--- config.mk ---
export PLATFORM = ihp-sg13g2
export DESIGN_NAME = pipeline_scheduler_flat
export DESIGN_NICKNAME = d
export VERILOG_FILES = /design/src/rtl/pipeline_scheduler_if.sv /design/src/rtl/pipeline_scheduler.sv /design/src/flat_wrapper.sv
export SDC_FILE = /design/constraint.sdc
export NUM_CORES = 1
export LEC_CHECK = 0
export ABC_AREA = 0
export BUFFER_PORTS_ARGS = -buffer_cell sg13g2_buf_2
export CELL_PAD_IN_SITES_DETAIL_PLACEMENT = 1
export CELL_PAD_IN_SITES_GLOBAL_PLACEMENT = 2
export CORE_AREA = 18 18 160 220
export DETAILED_ROUTE_END_ITERATION = 16
export DIE_AREA = 0 0 178 238
export GPL_ROUTABILITY_DRIVEN = 0
export GPL_TIMING_DRIVEN = 0
export MAX_ROUTING_LAYER = Metal4
export PLACE_DENSITY = 0.78
export SLEW_MARGIN = 20
export SYNTH_ARGS = -nofsm -noshare
export SYNTH_HDL_FRONTEND = slang
export SYNTH_SLANG_ARGS = --single-unit
--- constraint.sdc ---
create_clock -name i_clk -period 1.9 [get_ports i_clk]
set_input_delay 0.285 -clock i_clk [delete_from_list [all_inputs] [get_ports i_clk]]
set_output_delay 0.285 -clock i_clk [all_outputs]
set_load 0.005 [all_outputs]
--- src/rtl/pipeline_scheduler_if.sv ---
// Client/pipeline bundle shared by the scheduler (slave) and whoever drives it (master).
// Signal names keep their i_/o_ direction as seen from the scheduler.
interface pipeline_scheduler_if #(
  parameter int p_width      = 32,
  parameter int p_requesters = 4
);
  localparam int IdW = $clog2(p_requesters);

  logic [p_requesters-1:0]         i_req;
  logic [p_requesters*p_width-1:0] i_req_data;
  logic [p_requesters-1:0]         o_gnt;
  logic                            o_issue_valid;
  logic [p_width-1:0]              o_issue_data;
  logic [p_width-1:0]              i_pipe_data;
  logic                            o_resp_valid;
  logic [IdW-1:0]                  o_resp_id;
  logic [p_width-1:0]              o_resp_data;
  logic                            i_flush;
  logic                            o_busy;

  modport slave (
    input  i_req, i_req_data, i_pipe_data, i_flush,
    output o_gnt, o_issue_valid, o_issue_data, o_resp_valid, o_resp_id, o_resp_data, o_busy
  );

  modport master (
    output i_req, i_req_data, i_pipe_data, i_flush,
    input  o_gnt, o_issue_valid, o_issue_data, o_resp_valid, o_resp_id, o_resp_data, o_busy
  );
endinterface

--- src/rtl/pipeline_scheduler.sv ---
// Round-robin front end for a fixed-latency, non-stallable pipeline shared by several clients.
// A shadow tag pipe remembers which client owns each in-flight word; flush drops them all.
module pipeline_scheduler #(
  parameter int p_width           = 32,
  parameter int p_stages          = 8,
  parameter int p_requesters      = 4,
  parameter int p_max_outstanding = 4
) (
  input logic                  i_clk,
  input logic                  i_rst,
  pipeline_scheduler_if.slave  bus
);
  localparam int IdW = $clog2(p_requesters);
  localparam int CntW = $clog2(p_max_outstanding + 1);

  logic [IdW-1:0]        ptr_q;
  logic                  issueValid_q;
  logic [IdW-1:0]        issueId_q;
  logic [p_width-1:0]    issueData_q;
  logic [p_stages-1:0]   tagValid_q;
  logic [IdW-1:0]        tagId_q [p_stages];
  logic [CntW-1:0]       cnt_q [p_requesters];

  logic [p_requesters-1:0] elig;
  logic [p_requesters-1:0] gnt_d;
  logic                    gntAny;
  logic [IdW-1:0]          gntId;
  logic                    respValid;
  logic [IdW-1:0]          respId;

  assign respValid = tagValid_q[p_stages-1];
  assign respId    = tagId_q[p_stages-1];

  // Reset and flush both suppress eligibility so nothing is granted in those cycles.
  always_comb begin
    for (int n = 0; n < p_requesters; n++) begin
      elig[n] = bus.i_req[n] && (cnt_q[n] < CntW'(p_max_outstanding)) && !bus.i_flush && !i_rst;
    end
  end

  always_comb begin
    gnt_d  = '0;
    gntAny = 1'b0;
    gntId  = '0;
    for (int k = 0; k < p_requesters; k++) begin
      if (!gntAny && elig[(int'(ptr_q) + k) % p_requesters]) begin
        gntAny = 1'b1;
        gntId  = IdW'((int'(ptr_q) + k) % p_requesters);
        gnt_d[(int'(ptr_q) + k) % p_requesters] = 1'b1;
      end
    end
  end

  always_ff @(posedge i_clk) begin
    if (i_rst) begin
      ptr_q        <= '0;
      issueValid_q <= 1'b0;
      issueId_q    <= '0;
      issueData_q  <= '0;
      tagValid_q   <= '0;
      for (int s = 0; s < p_stages; s++) tagId_q[s] <= '0;
      for (int n = 0; n < p_requesters; n++) cnt_q[n] <= '0;
    end else if (bus.i_flush) begin
      // The word sitting in the issue register still reaches the external pipe, but its tag dies here.
      issueValid_q <= 1'b0;
      tagValid_q   <= '0;
      for (int n = 0; n < p_requesters; n++) cnt_q[n] <= '0;
    end else begin
      issueValid_q <= gntAny;
      if (gntAny) begin
        ptr_q       <= IdW'((int'(gntId) + 1) % p_requesters);
        issueId_q   <= gntId;
        issueData_q <= bus.i_req_data[int'(gntId)*p_width +: p_width];
      end
      tagValid_q[0] <= issueValid_q;
      tagId_q[0]    <= issueId_q;
      for (int s = 1; s < p_stages; s++) begin
        tagValid_q[s] <= tagValid_q[s-1];
        tagId_q[s]    <= tagId_q[s-1];
      end
      for (int n = 0; n < p_requesters; n++) begin
        if (gnt_d[n] && !(respValid && respId == IdW'(n))) begin
          cnt_q[n] <= cnt_q[n] + CntW'(1);
        end else if (!gnt_d[n] && respValid && respId == IdW'(n) && cnt_q[n] != '0) begin
          cnt_q[n] <= cnt_q[n] - CntW'(1);
        end
      end
    end
  end

  assign bus.o_gnt         = gnt_d;
  assign bus.o_issue_valid = issueValid_q;
  assign bus.o_issue_data  = issueData_q;
  assign bus.o_resp_valid  = respValid;
  assign bus.o_resp_id     = respId;
  assign bus.o_resp_data   = bus.i_pipe_data;
  assign bus.o_busy        = (|tagValid_q) | issueValid_q;
endmodule

--- src/flat_wrapper.sv ---
// flat-port wrapper written by rule: the top's interface ports become plain ports
module pipeline_scheduler_flat 
#(
  parameter int p_width           = 32,
  parameter int p_stages          = 8,
  parameter int p_requesters      = 4,
  parameter int p_max_outstanding = 4
)
  (i_clk, i_rst, bus_i_req, bus_i_req_data, bus_i_pipe_data, bus_i_flush, bus_o_gnt, bus_o_issue_valid, bus_o_issue_data, bus_o_resp_valid, bus_o_resp_id, bus_o_resp_data, bus_o_busy);
  pipeline_scheduler_if #(.p_width(p_width), .p_requesters(p_requesters)) bus_i ();
  input logic i_clk;
  input logic i_rst;
  input wire logic [$bits(bus_i.i_req)-1:0] bus_i_req;
  input wire logic [$bits(bus_i.i_req_data)-1:0] bus_i_req_data;
  input wire logic [$bits(bus_i.i_pipe_data)-1:0] bus_i_pipe_data;
  input wire logic [$bits(bus_i.i_flush)-1:0] bus_i_flush;
  output wire logic [$bits(bus_i.o_gnt)-1:0] bus_o_gnt;
  output wire logic [$bits(bus_i.o_issue_valid)-1:0] bus_o_issue_valid;
  output wire logic [$bits(bus_i.o_issue_data)-1:0] bus_o_issue_data;
  output wire logic [$bits(bus_i.o_resp_valid)-1:0] bus_o_resp_valid;
  output wire logic [$bits(bus_i.o_resp_id)-1:0] bus_o_resp_id;
  output wire logic [$bits(bus_i.o_resp_data)-1:0] bus_o_resp_data;
  output wire logic [$bits(bus_i.o_busy)-1:0] bus_o_busy;
  assign bus_i.i_req = bus_i_req;
  assign bus_i.i_req_data = bus_i_req_data;
  assign bus_i.i_pipe_data = bus_i_pipe_data;
  assign bus_i.i_flush = bus_i_flush;
  assign bus_o_gnt = bus_i.o_gnt;
  assign bus_o_issue_valid = bus_i.o_issue_valid;
  assign bus_o_issue_data = bus_i.o_issue_data;
  assign bus_o_resp_valid = bus_i.o_resp_valid;
  assign bus_o_resp_id = bus_i.o_resp_id;
  assign bus_o_resp_data = bus_i.o_resp_data;
  assign bus_o_busy = bus_i.o_busy;
  pipeline_scheduler #(.p_width(p_width), .p_stages(p_stages), .p_requesters(p_requesters), .p_max_outstanding(p_max_outstanding)) u_core (.i_clk(i_clk), .i_rst(i_rst), .bus(bus_i));
endmodule
Yosys cells after proc, flatten, opt, wreduce, memory -nomap -nowiden

Memory sizes are Yosys's and may differ from the RTL's.
Cells that the tools add are included.
Widths: inputs -> output; s select.

Bits of input ports: 167
Memory bits (writable): 28
Flip-flop bits (word level): 45
Memories kept: 2
Logic and storage cells: 221

Equality and inequality tests: 3
Bitwise gates (word level): 28
Reduce and logical (&&, ||, !) cells: 63
Mux-type cells: 95
$add $sub $neg: 12
Magnitude comparators: 12
Shifts and indexed selects: 1

Memory list:

| memory         | words | bits a word | rd ports | clocked after memory_dff | wr ports | line                     | source |
|---|---|---|---|---|---|---|---|
| u_core.tagId_q | 8     | 2           | 8        | 0                        | 8        | pipeline_scheduler.sv:21 | `logic [IdW-1:0] tagId_q [p_stages];` |
| u_core.cnt_q   | 4     | 3           | 4        | 0                        | 4        | pipeline_scheduler.sv:22 | `logic [CntW-1:0] cnt_q [p_requesters];` |

Operator list:

| operator            | count |
|---|---|
| $shiftx 128x8->32   | 1 |
| $mux 1              | 59 |
| $logic_and 1x1->1   | 39 |
| $mux 3              | 12 |
| $mux 2              | 12 |
| $or 1x1->1          | 21 |
| $mux 4              | 4 |
| $logic_not 1->1     | 13 |
| $add 3x1->3 const B | 4 |
| $lt 3x3->1 const B  | 4 |
| $lt 3x4->1 const B  | 3 |
| $or 4x4->4          | 3 |
| $reduce_bool 3->1   | 4 |
| $sub 3x1->3 const B | 4 |
| $ge 3x1->1 const B  | 3 |
| $bmux 1 s2          | 4 |
| $demux 1 s2         | 4 |
| $reduce_or 2->1     | 4 |
| $reduce_or 8->1     | 1 |
| $add 2x1->2 const B | 2 |
| $add 2x2->2 const B | 2 |
| $eq 2x2->1 const B  | 2 |
| $and 1x1->1 const A | 3 |
| $lt 2x3->1 const B  | 1 |
| other kinds (5)     | 5 |

Longest topological paths before layout

Gate-level depths: netlist of run 1.
An unclocked memory read counts as a cell.

Depth in word-level cells: 27
Depth in mapped cells: 10
Depth with buffers taken out: 7

Worst setup path before layout of run 1

OpenSTA, ideal clock, no wires.

Path type: input port to flip-flop
From: in bus_i_req[3]
To: mem u_core.cnt_q[0][4] in the netlist's numbering
Setup time: 0.124 ns
Setup slack: 0.496 ns
Arrival: 1.280 ns
Stages on the path: 9
Cell sequence: nor2b_2 > o21ai_1 > a221oi_1 > nand2_2 > buf_8 > buf_16 > nor4_2 > nand3b_1 > a21oi_1

RTL lines:

| what               | line                     | source |
|---|---|---|
| start: declaration | flat_wrapper.sv:13       | `input wire logic [$bits(bus_i.i_req)-1:0] bus_i_req;` |
| end: declaration   | pipeline_scheduler.sv:22 |  |

==> metrics.md, run 1 <==
| Metric | Value |
|---|---|
| Status | finished, violations left |
| Failing checks | max-fanout violations |
| First drt pass iteration count | 4 |
| DIE WIDTH | 178 um |
| Critical path arrival | 1960 ps |
| Clock-pin transition on the worst setup and hold timing paths | 30 ps |
| Reg area | 3578 um^2 |
| CTS tree | done |
| Yosys warnings | 1 |
| Most frequent cells in the layout | buf_2 (217), nand2_1 (75), tiehi (73) |
| Inserted Diodes | 0 |
| Sequential element share of the synthesized area | 44.45% |
| # fillers | 2061 |
| Ratio of final minimum period to clock period | 93.63% |
| Switching Fraction | 18.10% |
| Hold crit path type | input port to register |
| Sequential Power Share | 48.7% |
| CTS Buf Count | 17 |
| Final Max Slew Viols | 0 |
| CTS max path bufs | 2 |
| Max Cap Viol | 0 |
| Hold buffers post-CTS | 0 |
| # IOs | 240 |
| CP Launch Type | register |
| Routed Antenna Nets | 0 |
| RSZ-0062 raised after global routing | true |
| Post-synthesis area per instance | 16.59 um^2 |
| Vias in the first global route | 4821 |
| VDD IR max | 18410 uV |
| Actual slew at the worst max-slew pin | 276.2 ps |
| Final #Nets | 980 |
| Mapped Cells | 485 |
| Worst-skew pair later-pin latency | 300 ps |
| Tap cells | 0 |
| Share of cells above drive strength 1 | 33.25% |
| Fin. Hold Viols | 0 |
| Non-filler cells, final | 818 |
| Starting Density | 28.37% |
| Final setup vio count | 0 |
| Rel. slew slack | 88.98% |
| Drt drc | 0 |
| Starting DRT DRC Count | 220 |
| CP required | 2080 ps |
| FMAX | 562.1 MHz |
| Num rows | 53 |
| Die Span Y | 238 um |
| Die ar. | 42360 um^2 |
| Initial antenna violation count | 0 |
| Yosys reg bits | 73 |
| Multi-input gate area | 3680 um^2 |
| IO Port Bufs | 205 |
| Design Power | 4.647 mW |
| Clock power frac | 39.0% |
| Root Driver | buf_8 |
| Avg WL per Cell | 29.94 um |
| Maximum fanout along the worst path | 8 |
| Vias | 4393 |
| Logic pwr share | 12.3% |
| P_leak | 1052 nW |
| Placed Cells | 786 |
| WS Path Type | register to register |
| CP Capture Type | register |
| DRT Wirelength | 24490 um |
| Total grt overflow | 0 |
| Max-fanout violation count | 1 |
| Cell-internal power | 3.804 mW |
| Final min period | 1779 ps |
| Vias per std cell | 5.370 |
| Most common cell after layout, fill and taps aside | buf_2 |
| Pwr dens | 400.5 nW/um^2 |
| Largest net degree at the start of global routing | 17 |
| DP HPWL | 20750 um |
| First-pass GRT wire length | 35990 um |
| Post-Syn Area | 8047 um^2 |
| H-tree depth | 4 |
| Final Skew | 9.066 ps |
| CTS sink cnt | 73 |
| Core area | 28370 um^2 |
| Net Switching | 841.1 uW |
| Layout area overhead | 44.19% |
| Gr usage total | 10.59% |
| Synth cell types | 37 |
==> kinds of logic after synthesis <==
logic type | Yosys count | share of synthesized area [%]
simple gates | 176 | 18.88
compound gates | 93 | 11.73
buf+inv | 84 | 9.990
flops | 73 | 44.45
mux | 58 | 14.86
other cells | 1 | 0.09021
==> final timing paths <==
check | start | endpoint | slack [ps] | cells after the start
setup / recovery | u_core.cnt_q[1][2] | u_core.bus.o_issue_data[8] | 120 | 12
hold reg to reg | u_core.tagValid_q[3] | u_core.tagValid_q[4] | 270 | 1
setup reg to reg | u_core.cnt_q[1][2] | u_core.bus.o_issue_data[8] | 120 | 12
hold / removal | i_rst | u_core.tagId_q[1][7] | 250 | 3
==> power groups by stage <==
stage / clock, mW / combinational (mW) / sequential [mW]
final: 1.81 / 0.570 / 2.26
after global routing: 1.92 / 0.625 / 2.27
after CTS: 1.86 / 0.560 / 2.26
after detailed placement: 0 / 0.549 / 2.28
after global placement: 0 / 0.522 / 2.27
after floorplan: 0 / 0.289 / 2.27
==> metrics by stage <==
| step | setup WS [ps] | instance area (um^2) | utilization [%] | hold slack (ps) | setup TNS (ps) |
|---|---|---|---|---|---|
| detailed placement | -520.0 | 10600 | 37.38 | 266.4 | -9288 |
| floorplan | 496.4 | 8569 | - | 254.1 | 0 |
| CTS | 0.06306 | 11470 | 40.45 | 227.9 | 0 |
| global route | -5.767 | 11600 | 40.90 | 250.9 | -12.75 |
| global placement | 244.9 | 10430 | 36.76 | 264.7 | 0 |
| finish | 121.0 | 11600 | 40.90 | 250.8 | 0 |
==> Yosys cell counts <==
cell type | n | area share, %
mux2_1 | 49 | 11
buf_1 | 45 | 4.1
nand2_1 | 75 | 6.8
nor3_1 | 12 | 1.4
buf_4 | 8 | 1.4
dfrbpq_1 | 73 | 44
nor3_2 | 2 | 0.41
nor2_1 | 16 | 1.4
and3_1 | 1 | 0.16
a21oi_1 | 31 | 3.5
a22oi_1 | 37 | 5.0
tiehi | 1 | 0.090
nor2_2 | 1 | 0.14
nand3b_1 | 3 | 0.47
nor2b_2 | 3 | 0.47
nor4_2 | 1 | 0.27
and2_1 | 15 | 1.7
a21o_1 | 2 | 0.32
o21ai_1 | 18 | 2.0
or4_1 | 1 | 0.18
or3_1 | 2 | 0.32
nor4_1 | 3 | 0.41
buf_8 | 7 | 2.1
nand4_1 | 1 | 0.14
nor2b_1 | 4 | 0.45
buf_2 | 7 | 0.79
nand2b_2 | 1 | 0.18
inv_1 | 16 | 1.1
nand2b_1 | 24 | 2.7
or2_1 | 4 | 0.45
and4_1 | 1 | 0.18
a221oi_1 | 5 | 0.90
mux4_1 | 7 | 3.3
buf_16 | 1 | 0.56
nand3_1 | 5 | 0.56
mux2_2 | 2 | 0.50
nand2_2 | 1 | 0.14
==> critical path: stages, from the launching register on <==
cell	delay [ps]
dfrbpq_1	180
buf_8	80
nand2b_2	140
o21ai_1	140
a221oi_1	140
nand2_2	60
buf_8	90
buf_2	140
buf_8	110
buf_1	210
mux2_1	220
a22oi_1	100
nand2_1	60
==> cell type report <==
cell class,count,area share [%]
Multi-Input combinational cell,327,31.71
Clock buffer,17,6.458
Timing Repair Buffer,237,18.86
Clock inverter,7,0.3284
Tie cell,73,4.566
Buffer,68,6.489
Sequential cell,73,30.84
Inverter,16,0.7506
==> flip-flops by register name (all words and copies together) (netlist names) <==
name and count:
u_core.cnt_q 12, u_core.bus.o_issue_valid 1, u_core.tagId_q 16, u_core.issueId_q 2
u_core.ptr_q 2, u_core.bus.o_issue_data 32, u_core.tagValid_q 8
==> what timing repair did <==
item                       4_1_cts  5_1_grt
pin swaps                        2        4
setup endpoints to repair       12        9
resized for setup               14       13
hold endpoints to repair         0        0
setup buffers                    3        4
==> metal layers <==
metal	vias to the layer above	share of wire (%)	global-route usage, %	routed length, um
Metal4	0	2.7	0.1548	658
Metal3	86	45	12.46	11090
Metal1	2306	-	-	-
Metal2	2001	52	18.69	12750
Metal5	-	0	-	0
Power figures use the tool's default switching activity.
==> run 2: changes to the inputs <==
--- a/config.mk
+++ b/config.mk
@@ -9,13 +9,13 @@
 export BUFFER_PORTS_ARGS = -buffer_cell sg13g2_buf_2
 export CELL_PAD_IN_SITES_DETAIL_PLACEMENT = 1
 export CELL_PAD_IN_SITES_GLOBAL_PLACEMENT = 2
-export CORE_AREA = 18 18 160 220
+export CORE_AREA = 18 18 186 189
 export DETAILED_ROUTE_END_ITERATION = 16
-export DIE_AREA = 0 0 178 238
+export DIE_AREA = 0 0 204 207
 export GPL_ROUTABILITY_DRIVEN = 0
 export GPL_TIMING_DRIVEN = 0
 export MAX_ROUTING_LAYER = Metal4
-export PLACE_DENSITY = 0.78
+export PLACE_DENSITY = 0.79
 export SLEW_MARGIN = 20
 export SYNTH_ARGS = -nofsm -noshare
 export SYNTH_HDL_FRONTEND = slang
==> constraint.sdc (replaced) <==
create_clock -name i_clk -period 1.9 [get_ports i_clk]
set_input_delay 0.095 -clock i_clk [delete_from_list [all_inputs] [get_ports i_clk]]
set_output_delay 0.095 -clock i_clk [all_outputs]
set_load 0.005 [all_outputs]
==> metrics.md, run 2 (same netlist as run 1, synthesis figures left out) <==
| Metric | Value |
|---|---|
| Status | finished, violations left |
| Failing checks | max-fanout violations |
| Final Skew | 7.595 ps (-1.471 ps) |
| Die Span Y | 207 um (-13%) |
| Max reg flops | 32 (unchanged) |
| First-pass GRT wire length | 36130 um (+0.38%) |
| CTS max path bufs | 2 (unchanged) |
| R2R Path End | u_core.bus.o_issue_data[20] |
| Avg WL per Cell | 30.31 um (+1.2%) |
| Reg area | 3576 um^2 (about the same) |
| Most common cell after layout, fill and taps aside | buf_2 |
| P_leak | 1064 nW (+1.1%) |
| CTS sink cnt | 73 (unchanged) |
| Reg2reg setup slack | 170 ps (+50 ps) |
| Actual slew at the worst max-slew pin | 292.9 ps (+16.66 ps) |
| Tap cells | 0 (unchanged) |
| Final setup vio count | 0 (unchanged) |
| DP HPWL | 21170 um (+2.0%) |
| Ratio of final minimum period to clock period | 95.73% (+2.1 points) |
| Placed Cells | 787 (+0.13%) |
| RSZ-0062 raised after global routing | true |
| Final Max Slew Viols | 0 (unchanged) |
| Critical path arrival | 1720 ps (-240 ps) |
| Num rows | 45 (-15%) |
| Max Cap Viol | 0 (unchanged) |
| Crit Reg-Reg Startpoint | u_core.cnt_q[1][2] |
| Core area | 28500 um^2 (+0.45%) |
| Vias | 4286 (-2.4%) |
| Clock-pin transition on the worst setup and hold timing paths | 30 ps (about the same) |
| Total grt overflow | 0 (unchanged) |
| CP Launch Type | register |
| Pwr dens | 403.5 nW/um^2 (+0.77%) |
| Most numerous cell on the critical path | buf_8 |
| WHS Endpoint | u_core.tagId_q[1][3] |
| Worst-skew pair later-pin latency | 300 ps (about the same) |
| Share of cells above drive strength 1 | 32.18% (-1.1 points) |
| Multi-input gate area | 3665 um^2 (-0.39%) |
| Vias in the first global route | 4851 (+0.62%) |
| Post-Place Setup Slack | -207.8 ps (+312.2 ps) |
| Drt drc | 0 (unchanged) |
| R2R cell count | 11 (-1) |
| CP required | 1800 ps (-280 ps) |
| Die ar. | 42230 um^2 (-0.32%) |
| Routed Antenna Nets | 0 (unchanged) |
| FMAX | 549.8 MHz (-2.2%) |
| WHS Path Cells | 3 (unchanged) |
| Max-fanout violation count | 1 (unchanged) |
| Gr usage total | 10.90% (+0.31 points) |
| Initial antenna violation count | 0 (unchanged) |
| DRT Wirelength | 24580 um (+0.35%) |
| CP top delay family | buffers and inverters |
| Root Driver | buf_8 |
| # fillers | 2071 (+0.49%) |
| Inserted Diodes | 0 (unchanged) |
| Hold Crit Start | i_rst |
| Crit-path slowest cell | a221oi_1 |
| Final #Nets | 973 (-0.71%) |
| Vias per std cell | 5.285 (-1.6%) |
| H-tree depth | 4 (unchanged) |
| Largest net degree at the start of global routing | 17 (unchanged) |
| Rel. slew slack | 88.32% (-0.66 points) |
| Buf/Inv on CP | 5 (unchanged) |
| # IOs | 240 (unchanged) |
| Non-filler cells, final | 811 (-0.86%) |
| Final worst slack | 81.12 ps (-39.91 ps) |
| Crit-path max cell delay | 290 ps (+70 ps) |
| Final min period | 1819 ps (+39.91 ps) |
| Critical Path, Cell by Cell | buf_8, nand2b_2, o21ai_1, a221oi_1, nand2_2, buf_8, buf_8, buf_1, nor2_1, buf_2 |
| Fin. Hold Viols | 0 (unchanged) |
| First drt pass iteration count | 4 (unchanged) |
| CTS Buf Count | 17 (unchanged) |
| Starting Density | 28.24% (-0.13 points) |
| DIE WIDTH | 204 um (+15%) |
| Maximum fanout along the worst path | 8 (unchanged) |
| WS Path Type | register to output pin |
| Most frequent cells in the layout | buf_2 (213), nand2_1 (75), dfrbpq_1 (73), tiehi (73), buf_1 (66) |
| IO Port Bufs | 205 (unchanged) |
| Layout area overhead | 42.12% |
| Starting DRT DRC Count | 139 (-37%) |
| CP Capture Type | output pin |
| Hold buffers post-CTS | 0 (unchanged) |
| VDD IR max | 8194 uV (-55%) |
| Hold crit path type | input port to register |
| CTS tree | done |
-- run 2: worst max-delay path by stage --
stage,startpoint,endpoint,slack (ps),cells past startpoint
2_1_floorplan,u_core.cnt_q[1][2],u_core.cnt_q[0][4],580,10
6_report,u_core.cnt_q[1][2],bus_o_gnt[1],80,10
3_5_place_dp,bus_i_flush,u_core.bus.o_issue_data[6],-210,14
3_3_place_gp,u_core.cnt_q[1][2],u_core.cnt_q[0][4],410,10
4_1_cts,u_core.ptr_q[1],bus_o_gnt[1],10,12
5_1_grt,u_core.ptr_q[1],bus_o_gnt[1],-50,10
-- run 2: repair_timing --
action,in CTS,in global routing
endpoints found under the setup margin,12,9
pin swaps,0,1
setup buffers,0,0
resized for setup,5,4
-- run 2: final cells by class --
class                   instances  share of cell area [%]
plain buffers                  68                   6.394
tie cells                      73                   4.633
clock buffers                  17                   6.552
inverters                      16                  0.7615
multi-input cells             327                   32.05
flip-flops and latches         73                   31.27
clock inverters                 7                  0.3332
repair buffers                230                   18.01
-- run 2: layer usage --
layer | vias up | global-route usage, % | wire length (um)
Metal3 | 61 | 13.94 | 12580
Metal4 | 0 | 0 | 283
Metal2 | 1924 | 17.75 | 11710
Metal5 | - | - | 0
Metal1 | 2301 | - | -
-- run 2: report_power, final --
group | internal (mW) | switching, mW | total [mW]
combinational | 0.305 | 0.252 | 0.557
clock | 1.27 | 0.525 | 1.80
sequential | 2.22 | 0.0457 | 2.26
total | 3.79 | 0.823 | 4.62
-- run 2: worst min-delay path, stage by stage --
cell and delay (ps):
buf_4 80, buf_1 100, a21oi_1 40
-- run 2: stage by stage --
| stage | util (%) | cell area, um^2 | hold slack (ps) | power [mW] | TNS (ps) |
|---|---|---|---|---|---|
| final | 40.13 | 11440 | 47.68 | 4.615 | 0 |
| after floorplan | - | 8569 | 243.5 | 2.558 | 0 |
| after global routing | 40.13 | 11440 | 38.78 | 4.789 | -53.00 |
| after CTS | 40.06 | 11410 | 22.24 | 4.663 | 0 |
| after global placement | 36.60 | 10430 | 257.5 | 2.799 | 0 |
| after detailed placement | 37.24 | 10610 | 261.8 | 2.833 | -2445 |
